**src/rtl/arith_pkg.sv**
```systemverilog
// -----------------------------------------------------------------------------
// arith_pkg
// Shared definitions for the bit-serial arithmetic blocks.
// The serial subtractor uses these today. A serial adder will reuse the same
// FSM encoding and the same default width.
//
// Contents:
//   ARITH_DEFAULT_WIDTH - default operand width for serial arithmetic blocks
//   arith_state_e       - control FSM states (IDLE / SHIFT / DONE)
// -----------------------------------------------------------------------------
package arith_pkg;

    localparam int unsigned ARITH_DEFAULT_WIDTH = 8;

    typedef enum logic [1:0] {
        ST_IDLE  = 2'd0,
        ST_SHIFT = 2'd1,
        ST_DONE  = 2'd2
    } arith_state_e;

endpackage : arith_pkg

```
**src/rtl/full_sub.sv**
```systemverilog
// -----------------------------------------------------------------------------
// full_sub
// Combinational one-bit full subtractor: computes x - y - bi.
//
// Ports:
//   x   (in)  minuend bit
//   y   (in)  subtrahend bit
//   bi  (in)  borrow-in
//   d   (out) difference bit
//   bo  (out) borrow-out
// -----------------------------------------------------------------------------
module full_sub (
    input  logic x,
    input  logic y,
    input  logic bi,
    output logic d,
    output logic bo
);

    assign d  = x ^ y ^ bi;
    // Borrow out occurs in two cases:
    //   - we subtract 1 from 0;
    //   - the operand bits are equal and a borrow is already pending.
    assign bo = (~x & y) | (~(x ^ y) & bi);

endmodule : full_sub

```
**src/rtl/serial_subtractor.sv**
```systemverilog
// -----------------------------------------------------------------------------
// serial_subtractor
// Bit-serial subtractor that computes a - b, LSB first, one bit per clock.
// A start/done handshake frames each operation. The datapath is one full_sub
// cell plus a borrow flip-flop. diff/borrow are registered and hold their
// value until the next operation completes.
//
// Parameters:
//   WIDTH  operand/result width, 1..32
//
// Ports:
//   clk    (in)  clock, rising edge
//   rst    (in)  synchronous active-high reset
//   start  (in)  request; sampled only in IDLE
//   a      (in)  minuend, captured when start is accepted
//   b      (in)  subtrahend, captured with a
//   busy   (out) high while bits are being processed
//   done   (out) one-cycle pulse when diff/borrow have just been updated
//   diff   (out) (a - b) mod 2^WIDTH
//   borrow (out) 1 when unsigned a < b
// -----------------------------------------------------------------------------
module serial_subtractor
    import arith_pkg::*;
#(
    parameter int unsigned WIDTH = ARITH_DEFAULT_WIDTH
) (
    input  logic             clk,
    input  logic             rst,
    input  logic             start,
    input  logic [WIDTH-1:0] a,
    input  logic [WIDTH-1:0] b,
    output logic             busy,
    output logic             done,
    output logic [WIDTH-1:0] diff,
    output logic             borrow
);

    // The counter is sized to hold WIDTH itself, so it never wraps.
    localparam int unsigned        CNT_W    = $clog2(WIDTH + 1);
    localparam logic [CNT_W-1:0]   LAST_BIT = CNT_W'(WIDTH - 1);

    arith_state_e     state_q,  state_d;
    logic [CNT_W-1:0] cnt_q,    cnt_d;
    logic [WIDTH-1:0] a_sh_q,   a_sh_d;
    logic [WIDTH-1:0] b_sh_q,   b_sh_d;
    logic [WIDTH-1:0] res_q,    res_d;
    logic             bor_q,    bor_d;     // running borrow between bit steps
    logic [WIDTH-1:0] diff_q,   diff_d;
    logic             borrow_q, borrow_d;

    logic cell_d;
    logic cell_bo;

    // The single bit cell always looks at the current operand LSBs.
    full_sub u_cell (
        .x  (a_sh_q[0]),
        .y  (b_sh_q[0]),
        .bi (bor_q),
        .d  (cell_d),
        .bo (cell_bo)
    );

    // -------------------------------------------------------------------------
    // Next-state and datapath logic
    // -------------------------------------------------------------------------
    always_comb begin
        // NOTE: every signal gets its hold value first so no path leaves it
        // unassigned; otherwise always_comb would infer a latch.
        state_d  = state_q;
        cnt_d    = cnt_q;
        a_sh_d   = a_sh_q;
        b_sh_d   = b_sh_q;
        res_d    = res_q;
        bor_d    = bor_q;
        diff_d   = diff_q;
        borrow_d = borrow_q;

        unique case (state_q)
            ST_IDLE: begin
                if (start) begin
                    a_sh_d  = a;
                    b_sh_d  = b;
                    res_d   = '0;
                    cnt_d   = '0;
                    bor_d   = 1'b0;
                    state_d = ST_SHIFT;
                end
            end

            ST_SHIFT: begin
                // The new difference bit enters at the MSB end. After WIDTH
                // steps, bit 0 of the result has reached position 0.
                res_d            = res_q >> 1;
                res_d[WIDTH-1]   = cell_d;
                a_sh_d           = a_sh_q >> 1;
                b_sh_d           = b_sh_q >> 1;
                bor_d            = cell_bo;
                cnt_d            = cnt_q + CNT_W'(1);

                if (cnt_q == LAST_BIT) begin
                    diff_d   = res_d;
                    borrow_d = cell_bo;
                    state_d  = ST_DONE;
                end
            end

            ST_DONE: begin
                state_d = ST_IDLE;
            end

            default: begin
                state_d = ST_IDLE;
            end
        endcase
    end

    // -------------------------------------------------------------------------
    // State registers
    // -------------------------------------------------------------------------
    // NOTE: non-blocking assignments here. Every register then samples the
    // pre-edge values, independent of statement order.
    always_ff @(posedge clk) begin
        if (rst) begin
            // NOTE: the datapath registers are cleared along with the control
            // state, because diff/borrow must read 0 immediately after reset.
            state_q  <= ST_IDLE;
            cnt_q    <= '0;
            a_sh_q   <= '0;
            b_sh_q   <= '0;
            res_q    <= '0;
            bor_q    <= 1'b0;
            diff_q   <= '0;
            borrow_q <= 1'b0;
        end else begin
            state_q  <= state_d;
            cnt_q    <= cnt_d;
            a_sh_q   <= a_sh_d;
            b_sh_q   <= b_sh_d;
            res_q    <= res_d;
            bor_q    <= bor_d;
            diff_q   <= diff_d;
            borrow_q <= borrow_d;
        end
    end

    // Outputs are decoded only from registers. No input reaches them
    // combinationally.
    assign busy   = (state_q == ST_SHIFT);
    assign done   = (state_q == ST_DONE);
    assign diff   = diff_q;
    assign borrow = borrow_q;

endmodule : serial_subtractor

```
**config.mk**
```make
export PLATFORM = asap7
export DESIGN_NAME = serial_subtractor
export DESIGN_NICKNAME = d
export VERILOG_FILES = /design/src/rtl/arith_pkg.sv /design/src/rtl/full_sub.sv /design/src/rtl/serial_subtractor.sv
export SDC_FILE = /design/constraint.sdc
export NUM_CORES = 1
export LEC_CHECK = 0
export ABC_AREA = 1
export BUFFER_PORTS_ARGS = -buffer_cell BUFx4_ASAP7_75t_R
export CORE_ASPECT_RATIO = 0.9
export CORE_UTILIZATION = 58
export CORNER = TC
export CTS_CLUSTER_DIAMETER = 5
export DETAILED_ROUTE_END_ITERATION = 6
export PLACE_DENSITY = 0.85
export SLEW_MARGIN = 10
export SYNTH_ARGS = -nofsm -noshare
export SYNTH_HDL_FRONTEND = slang
export SYNTH_SLANG_ARGS = --single-unit
```
**constraint.sdc**
```tcl
# times in ps, capacitances in fF
create_clock -name clk -period 260 [get_ports clk]
set_input_delay 0 -clock clk [delete_from_list [all_inputs] [get_ports clk]]
set_output_delay 0 -clock clk [all_outputs]
set_load 1 [all_outputs]
```
# == Word level (Yosys, flattened, before mapping) ==
# Cells that the tools add are included.
# totals
word_cells,39
out_inout_bits,11
ff_bits,40
# op_classes
muxes,13
n_reduce_logical,5
addsub,1
n_bitwise,7
n_eq_ne,5
# ops
op,n
$pmux W8 S2,3
$mux W8,3
$pmux W4 S2,1
$reduce_and A2 Y1,3
$add A4 B1 Y4 const B,1
$eq A4 B3 Y1 const B,1
$mux W2,2
$mux W4,1
$pmux W2 S2,1
$and A1 B1 Y1,2
$eq A2 B1 Y1 const B,1
$eq A2 B2 Y1 const B,1
$logic_not A2 Y1,1
$ne A2 B1 Y1 const B,1
$ne A2 B2 Y1 const B,1
$not A1 Y1,2
$pmux W1 S2,1
$reduce_bool A2 Y1,1
$xor A1 B1 Y1,2
$mux W1,1
$or A1 B1 Y1,1

# == Logic depth before layout (Yosys ltp) ==
# Gate-level depths: netlist of the first run.
# logic_depth
word_depth,5
mapped_depth,6
mapped_depth_nobuf,5

# == By module ==
# A second synthesis of the first run with hierarchy kept.
# hier_totals
hier_cells,217
area_unflattened_um2,28.985
# by_module_without_submodules
mod,instances,cells_per_inst,area_each_um2,seq_area_each_um2
serial_subtractor,1,214,28.635,11.372
full_sub,1,3,0.350,0.000

# == Least setup slack after synthesis of the first run ==
# Ideal clock, no wire load.
# synth_timing
path_kind,register to register
start,register state_q[0]
end,register a_sh_q[1]
setup_time_ps,20.8
stages_incl_launch_ff,6
arrival_ps,186.0
slack_ps,53.3
path_cell_list,DFFHQNx1 -> INVx4 -> OA21x2 -> BUFx4f -> OAI21x1 -> AOI21x1
# synth_between
elab_chain_cells,3
word_cells_on_any_way,6
# synth_lines
element,line,rtl
start: declaration,serial_subtractor.sv:42,"arith_state_e state_q, state_d;"
start signal: assignment,serial_subtractor.sv:135,state_q <= state_d;
$eq A2 B1 Y1 / $logic_not A2 Y1 (equally long branches),serial_subtractor.sv:78,unique case (state_q)
$reduce_bool A2 Y1 (no source line) / $ne A2 B2 Y1 (equally long branches),--,
$reduce_and A2 Y1 (no source line),--,
end signal: assignment,serial_subtractor.sv:137,a_sh_q <= a_sh_d;
end: declaration,serial_subtractor.sv:44,"logic [WIDTH-1:0] a_sh_q, a_sh_d;"
# Parallel ways exist; a longest one is shown, timed or not.
# A chain may end at the register's enable or synchronous reset.

# == Final worst setup path of the first run ==
# layout_timing
start,register state_q[1]
end,output busy
# layout_between
elab_chain_cells,1
# layout_lines
element,line,rtl
$eq A2 B1 Y1,serial_subtractor.sv:148,assign busy = (state_q == ST_SHIFT);
end: declaration,serial_subtractor.sv:32,"output logic busy,"
# No other way between the ends.

==> impl_metrics.tcl, run 1 <==
set metrics [dict create \
    grt_pass1_wl_um 791 \
    syn_to_final_growth_pct 21.5 \
    drc 0 \
    io_pins 30 \
    die_h_um 8.86 \
    required_ps 260 \
    cts.clk_slew.worst_paths_ps 32 \
    synth_top_area_share_pct 37.5 \
    ff_latch_area_um2 11.4 \
    num_vias 2023 \
    clk_latency_ps 52 \
    maxCapViolCount 0 \
    period_minus_slack_ps 248 \
    final_hold_viol_count 0 \
    critical-path-top-delay-family "buffers and inverters" \
    yosys.area.top_type "DFFHQNx1" \
    dp.cells 300 \
    drtAntennaViolNets 0 \
    final_cells 342 \
    finalSetupTns_ps 0 \
    async_reset_ff_share_pct 0 \
    wl_um 458 \
    firstDrtPassIters 3 \
    maxSlewViolCount 0 \
    fmax_mhz 4030 \
    multiInputGateArea_um2 15.1 \
    cts_buffer_depth 2 \
    hold_class "in -> reg" \
    worst_slew_pin_slew_ps 116 \
    antennaDiodeCount 0 \
    io_buffers 29 \
    cpPeakStageDelay_ps 76 \
    ctsHtreeMaxLevel 2 \
    start_util_pct 59.4 \
    syn-mean-instance-area_um2 0.133 \
    rows 25 \
    ys_top_cells_by_area "DFFHQNx1, AOI21x1, OAI21x1" \
    avgViaCountPerCell 5.92 \
    crit_buf_inv 3 \
    dpl.hpwl_um 326 \
    skew_ps 3.97 \
    yosys_warnings 1 \
    ys_seq_elements 39 \
    grt_usage_pct 7.31 \
    root_buffer "BUFx2" \
    netlist_area_um2 30.3 \
    gp_congestion 0.542 \
    cts-buffers-inserted 5 \
    ys_types 28 \
    pwr_density_cell_nw_per_um2 9240 \
    coreArea_um2 51.0 \
    critical_path_arrival_ps 248 \
    status "finished clean" \
    first_global_vias 1924 \
    nets 313 \
    cp-end-kind "primary output" \
    path_class "reg -> out" \
    grt_overflow 0 \
    slowest_stage "DFFHQNx2" \
    dieArea_um2 85.2 \
    wl_per_cell_um 1.34 \
    cp-start-kind "flop" \
    drtIter0Drc 38 \
    yosysSeqAreaShare_pct 37.5 \
    p_leak_nw 31.2 \
    ir_drop_mv 2.52 \
    grt_max_degree 32 \
    rsz0062_at_grt "no" \
    syn_nets 248 \
    synthFlopType "DFFHQNx1" \
    path_cells "INVx3 -> NOR2x2 -> BUFx6f -> BUFx4" \
    tritoncts "built" \
    n_fill_cell 270 \
    fin_crit_sh_pct 95.5 \
    cts_sinks 39 \
    die_w_um 9.62 \
    slew_headroom_pct 63.8 \
    netlist_instances 228 \
    final_layout_size_suffix_gt1_share_pct 31.8 \
    crit_path_max_fanout 11 \
    total_power_w 0.000340 \
    finalSetupViolations 0 \
]
## flip-flops by register name, indices dropped and copies added, names as in the netlist
| name | flops |
|---|---|
| cnt_q | 4 |
| borrow | 1 |
| diff | 8 |
| res_q | 7 |
| bor_q | 1 |
| state_q | 2 |
| a_sh_q | 8 |
| b_sh_q | 8 |
## layout make-up
cell class | instances | share of cell area, %
multi-input cells | 133 | 41.0
clock buffers | 6 | 1.19
inverters | 42 | 5.23
well taps | 50 | 3.96
flip-flops and latches | 39 | 31.0
repair buffers | 72 | 17.7
## cell usage in the layout, fill, tap and decap left out, drive strengths merged, types with 2 or more instances in the layout
cell type and n:
OA21 5, DFFHQN 39, INV 42, OR4 2, AOI21 42, BUF 78
NAND3 9, OAI21 25, AOI22 7, NAND2 6, NOR2 29, OR2 2
## Yosys cell counts (5+ instances only)
library cell and number:
AOI21x1 42, DFFHQNx1 39, INVx1 39, NOR2x1 28
OAI21x1 25, NAND3x1 9, AOI22x1 7, NAND2x1 5
OA21x2 5
## repair_timing
action	in CTS	in global routing
hold buffers	33	1
hold endpoints to repair	36	3
setup endpoints to repair	0	1
gates resized for setup	0	2
setup buffers	0	2
## final timing paths
path	from	end	slack, ps	cells after the start
max	state_q[1]$_SDFFE_PP0P_	busy	12	4
min	b[0]	b_sh_q[0]$_SDFFE_PP0P_	7	5
max reg2reg	state_q[0]$_SDFFE_PP0P_	a_sh_q[4]$_SDFFE_PP0P_	34	6
min reg2reg	diff[6]$_SDFFE_PP0P_	diff[6]$_SDFFE_PP0P_	63	3
## routing by layer
metal  global-route usage [%]  vias up  wire, µm
M7                          0        -         0
M6                          0        0         0
M5                       2.70        0        20
M4                       3.10       23        34
M3                       13.6       69       221
M2                       16.5     1074       182
M1                          -      857         -
## power by group
part	internal (W)	switching, W	leakage [nW]
clock network	0.0000236	0.0000533	0.409
registers	0.000185	0.00000582	8.78
logic	0.0000313	0.0000406	22.0
total	0.000240	0.0000998	31.2
## cells by family (layout without fill, tap and decap cells)
group / Yosys count / count (layout) / share of synthesized area [%]
DFF: 39 / 39 / 37.5
AOI/OAI and AO/OA: 81 / 81 / 31.7
buffers and inverters: 56 / 120 / 12.7
adders and majority gates: 1 / 1 / 0.673
and+or+nand+nor: 51 / 51 / 17.4
## stage by stage
stage | setup WS, ps | utilization, % | area [µm²] | hold slack (ps)
2_1_floorplan | 53.3 | - | 30.3 | 8.16
3_3_place_gp | 38.9 | 66.0 | 33.7 | 33.6
3_5_place_dp | 37.3 | 66.0 | 33.7 | 34.0
4_1_cts | 1.22 | 71.6 | 36.5 | 0.410
5_1_grt | 0.697 | 72.1 | 36.8 | 5.14
6_report | 11.8 | 72.1 | 36.8 | 7.03
## worst register-to-register path: cells and delay by family, from the launching register on
kind / cells / stage delay, ps
compound gates: 2 / 26
flops: 1 / 82
simple gates: 2 / 47
buf+inv: 2 / 57
Power figures use the tool's default switching activity.
==> inputs of run 2 (changes only) <==
--- a/config.mk
+++ b/config.mk
@@ -12,7 +12,8 @@
 export CORNER = TC
 export CTS_CLUSTER_DIAMETER = 5
 export DETAILED_ROUTE_END_ITERATION = 6
-export PLACE_DENSITY = 0.85
+export GPL_ROUTABILITY_DRIVEN = 0
+export PLACE_DENSITY = 0.77
 export SLEW_MARGIN = 10
 export SYNTH_ARGS = -nofsm -noshare
 export SYNTH_HDL_FRONTEND = slang
==> impl_metrics.tcl, run 2 (synthesis results as in run 1) <==
set metrics [dict create \
    most-common-layout-cells "BUFx2, AOI21x1, INVx1, DFFHQNx1, BUFx4" \
    required_ps 302 \
    tritoncts "built" \
    multiInputGateArea_um2 15.1 \
    cts_sinks 39 \
    antennaDiodeCount 0 \
    n_fill_cell 267 \
    busiest_layer "M2" \
    post_dp_cell_area_um2 33.8 \
    final_area_um2 37.2 \
    cts_buffer_depth 2 \
    cts.clk_slew.worst_paths_ps 34 \
    die_w_um 9.62 \
    drtAntennaViolNets 0 \
    first_global_vias 1951 \
    avgViaCountPerCell 5.77 \
    fmax_mhz 4260 \
    dpl.hpwl_um 314 \
    r2r_start "state_q[0]$_SDFFE_PP0P_" \
    finalSetupViolations 0 \
    hold_class "in -> reg" \
    grt_max_degree 24 \
    dieArea_um2 85.2 \
    syn_to_final_growth_pct 22.8 \
    hold_path_depth 5 \
    drtIter0Drc 23 \
    final_hold_viol_count 0 \
    die_h_um 8.86 \
    path_class "reg -> reg" \
    slew_headroom_pct 64.3 \
    cpPeakStageDelay_ps 83 \
    cp-end-kind "flop" \
    cts_setup_buffers 0 \
    io_pins 30 \
    num_vias 1996 \
    routed-wl-m4_um 35 \
    rows 25 \
    ir_drop_mv 2.73 \
    pwr_density_cell_nw_per_um2 9740 \
    period_minus_slack_ps 235 \
    final_layout_size_suffix_gt1_share_pct 32.1 \
    rsz0062_at_grt "no" \
    layout_commonest_cell "BUFx2" \
    use_m2_pct 16.7 \
    grt_pass1_wl_um 797 \
    ff_latch_area_um2 11.4 \
    status "finished clean" \
    root_buffer "BUFx2" \
    maxSlewViolCount 0 \
    grt_usage_pct 7.32 \
    worst_slew_pin_slew_ps 114 \
    drt-m2-wl_um 191 \
    rrSetupSlack_ps 25 \
    rr_worst_depth 6 \
    min-delay-start "b[2]" \
    start_util_pct 59.4 \
    drc 0 \
    maxCapViolCount 0 \
    skew_ps 4.61 \
    path_cells "INVx4 -> OA21x2 -> BUFx3 -> OR2x2 -> AOI21x1 -> BUFx2" \
    nets 316 \
    grt_overflow 0 \
    fin_crit_sh_pct 90.3 \
    coreArea_um2 51.0 \
    wl_per_cell_um 1.32 \
    io_buffers 29 \
    p_leak_nw 31.5 \
    grt_util_m3_pct 13.6 \
    ctsHtreeMaxLevel 2 \
    use_m4_pct 2.91 \
    cp-start-kind "flop" \
    min_to "b_sh_q[2]$_SDFFE_PP0P_" \
    cts-buffers-inserted 5 \
    clk_latency_ps 52 \
    firstDrtPassIters 2 \
    critical_path_arrival_ps 277 \
    crit_path_max_fanout 8 \
    wl_um 457 \
    slowest_stage "DFFHQNx1" \
    finalSetupTns_ps 0 \
    r2r_end "b_sh_q[7]$_SDFFE_PP0P_" \
    final_core_util_pct 73.0 \
    m3_length_um 210 \
]
[run 2: cell types whose count changed in the layout (fill, tap and decap cells not counted), sizes merged]
cell,delta
BUF,+4
[run 2: per-stage QoR]
step	std cells	hold slack (ps)	setup WS (ps)	total power (W)
global placement	301	33.6	40.2	0.000262
detailed placement	301	34.0	36.2	0.000263
floorplan	228	8.16	53.3	0.000254
finish	346	6.19	25.2	0.000363
CTS	346	4.80	27.4	0.000364
global route	346	4.28	19.3	0.000372
[run 2: repair_timing]
item | CTS | global route
hold buffers | 38 | 0
gates resized for setup | 0 | 0
endpoints found under the hold margin | 36 | 0
[run 2: layout make-up]
type                    count  share of cell area (%)
multi-input cells         133                    40.5
flip-flops and latches     39                    30.5
repair buffers             75                    18.1
inverters                  42                    5.17
well taps                  50                    3.92
clock buffers               7                    1.84
[run 2: metal layers]
metal  vias to the layer above  part of all wire [%]
M7                           -                     0
M6                           0                     0
M5                           0                   4.2
M4                          20                   7.7
M3                          68                    46
M2                        1044                    42
M1                         864                     -
[run 2: where the power goes]
| part | internal [W] | total, W | switching, W | leakage, nW |
|---|---|---|---|---|
| registers | 0.000185 | 0.000191 | 0.00000573 | 8.68 |
| logic | 0.0000323 | 0.0000735 | 0.0000412 | 22.0 |
| clock network | 0.0000427 | 0.0000981 | 0.0000554 | 0.784 |
| total | 0.000260 | 0.000363 | 0.000102 | 31.5 |
[run 2: critical path: cells and delay by family (launching register included)]
kind | cells | cell delay (ps)
AOI/OAI and AO/OA | 2 | 42
buffers and inverters | 3 | 71
DFF | 1 | 83
and+or+nand+nor | 1 | 28
[run 2: worst max-delay path by stage]
stage,from,endpoint,slack (ps),cells past startpoint
after global routing,state_q[1]$_SDFFE_PP0P_,busy,19,3
after CTS,state_q[0]$_SDFFE_PP0P_,a_sh_q[7]$_SDFFE_PP0P_,27,6
after detailed placement,state_q[0]$_SDFFE_PP0P_,a_sh_q[4]$_SDFFE_PP0P_,36,6
final,state_q[0]$_SDFFE_PP0P_,b_sh_q[7]$_SDFFE_PP0P_,25,6
after floorplan,state_q[0]$_SDFFE_PP0P_,a_sh_q[1]$_SDFFE_PP0P_,53,5
after global placement,state_q[0]$_SDFFE_PP0P_,cnt_q[1]$_SDFFE_PP0P_,40,5
==> inputs of run 3 (changes only) <==
--- a/config.mk
+++ b/config.mk
@@ -7,13 +7,13 @@
 export LEC_CHECK = 0
 export ABC_AREA = 1
 export BUFFER_PORTS_ARGS = -buffer_cell BUFx4_ASAP7_75t_R
-export CORE_ASPECT_RATIO = 0.9
+export CORE_ASPECT_RATIO = 0.5
 export CORE_UTILIZATION = 58
 export CORNER = TC
 export CTS_CLUSTER_DIAMETER = 5
 export DETAILED_ROUTE_END_ITERATION = 6
 export GPL_ROUTABILITY_DRIVEN = 0
-export PLACE_DENSITY = 0.77
+export PLACE_DENSITY = 0.81
 export SLEW_MARGIN = 10
 export SYNTH_ARGS = -nofsm -noshare
 export SYNTH_HDL_FRONTEND = slang
==> impl_metrics.tcl, run 3 (synthesis results as in run 1) <==
set metrics [dict create \
    r2r_end "b_sh_q[7]$_SDFFE_PP0P_" \
    grt_max_degree 32 \
    drtAntennaViolNets 0 \
    final_layout_size_suffix_gt1_share_pct 31.5 \
    routed-wl-m4_um 34 \
    n_fill_cell 258 \
    m3_length_um 208 \
    finalSetupTns_ps 0 \
    coreArea_um2 49.3 \
    slowest_stage "DFFHQNx2" \
    ir_drop_mv 4.19 \
    cp-start-kind "flop" \
    most-common-layout-cells "AOI21x1, BUFx2, INVx1" \
    io_buffers 29 \
    die_w_um 12.2 \
    total_power_w 0.000361 \
    rsz0062_at_grt "no" \
    cts-buffers-inserted 5 \
    cp-startpoint "state_q[1]$_SDFFE_PP0P_" \
    fin_crit_sh_pct 96.8 \
    nets 311 \
    drt-m2-wl_um 184 \
    drc 0 \
    num_vias 1980 \
    pwr_density_cell_nw_per_um2 9940 \
    firstDrtPassIters 2 \
    slew_headroom_pct 66.0 \
    syn_to_final_growth_pct 20.0 \
    top_layer_used "M5" \
    finalSetupViolations 0 \
    cts.clk_slew.worst_paths_ps 34 \
    cts_buffer_depth 2 \
    final_cells 328 \
    crit_path_max_fanout 14 \
    skew_ps 5.13 \
    final_hold_viol_count 0 \
    cts_setup_buffers 0 \
    grt_overflow 0 \
    die_h_um 7.11 \
    required_ps 260 \
    critical_path_arrival_ps 252 \
    io_pins 30 \
    cp-end-kind "primary output" \
    cts_sinks 39 \
    p_leak_nw 30.8 \
    grt_pass1_wl_um 831 \
    period_minus_slack_ps 252 \
    path_cells "INVx3 -> NOR2x2 -> BUFx6f -> BUFx4" \
    path_class "reg -> out" \
    maxSlewViolCount 0 \
    grt_usage_pct 7.16 \
    wl_per_cell_um 1.37 \
    ctsHtreeMaxLevel 2 \
    r2r_start "state_q[0]$_SDFFE_PP0P_" \
    tritoncts "built" \
    cpPeakStageDelay_ps 82 \
    maxCapViolCount 0 \
    clk_latency_ps 53 \
    fmax_mhz 3970 \
    avgViaCountPerCell 6.04 \
    wl_um 448 \
    first_global_vias 2050 \
    dp.cells 285 \
    rr_worst_depth 5 \
    min-delay-start "a[1]" \
    dieArea_um2 86.9 \
    endpoint "busy" \
    drtIter0Drc 25 \
    root_buffer "BUFx2" \
    rrSetupSlack_ps 28 \
    rows 18 \
    worst_slew_pin_slew_ps 109 \
    antennaDiodeCount 0 \
    status "finished clean" \
    start_util_pct 61.4 \
    hold_class "in -> reg" \
    dpl.hpwl_um 311 \
]
run 3: what timing repair did:
item,4_1_cts,5_1_grt
endpoints found under the setup margin,0,1
resized for setup,0,1
endpoints found under the hold margin,36,0
hold buffers,35,0
run 3: area by class of cell:
cell class                 instances  area [µm²]  share of cell area [%]
clock buffer                       8       0.714                    1.96
tap                               36        1.05                    2.89
multi-input combinational        133        15.1                    41.5
inverter                          42        1.92                    5.29
sequential                        39        11.4                    31.3
timing repair buffer              70        6.21                    17.1
run 3: layer usage:
layer	global-route usage [%]	vias up
M2	15.6	1036
M5	2.40	0
M6	0	0
M7	0	-
M3	14.1	63
M1	-	855
M4	2.81	26
run 3: stage by stage:
step | setup WS (ps) | hold slack, ps | instance area, µm² | utilization [%]
global placement | 35.6 | 33.6 | 33.1 | 67.1
global route | 0.191 | 4.39 | 36.4 | 73.7
finish | 8.36 | 6.25 | 36.4 | 73.7
floorplan | 53.3 | 8.16 | 30.3 | -
detailed placement | 32.2 | 33.8 | 33.1 | 67.1
CTS | 7.89 | 4.91 | 36.3 | 73.7
run 3: worst min path at each step:
stage	endpoint	slack, ps	cells after the start
final	a_sh_q[1]$_SDFFE_PP0P_	6	5
after global placement	a_sh_q[6]$_SDFFE_PP0P_	34	3
after floorplan	a_sh_q[0]$_SDFFE_PP0P_	8	2
after CTS	b_sh_q[1]$_SDFFE_PP0P_	5	5
after detailed placement	a_sh_q[5]$_SDFFE_PP0P_	34	3
after global routing	b_sh_q[2]$_SDFFE_PP0P_	4	5
run 3: critical path: cells and delay by family, from the launching register on:
family	cells	cell delay (ps)
buffers and inverters	3	88
DFF	1	82
and+or+nand+nor	1	23
run 3: report_power, final:
| part | internal (W) | total [W] | leakage, nW | switching, W |
|---|---|---|---|---|
| Clock | 0.0000431 | 0.0000994 | 0.784 | 0.0000562 |
| Sequential | 0.000185 | 0.000191 | 8.73 | 0.00000578 |
| Combinational | 0.0000304 | 0.0000709 | 21.3 | 0.0000405 |
| Total | 0.000259 | 0.000361 | 30.8 | 0.000102 |
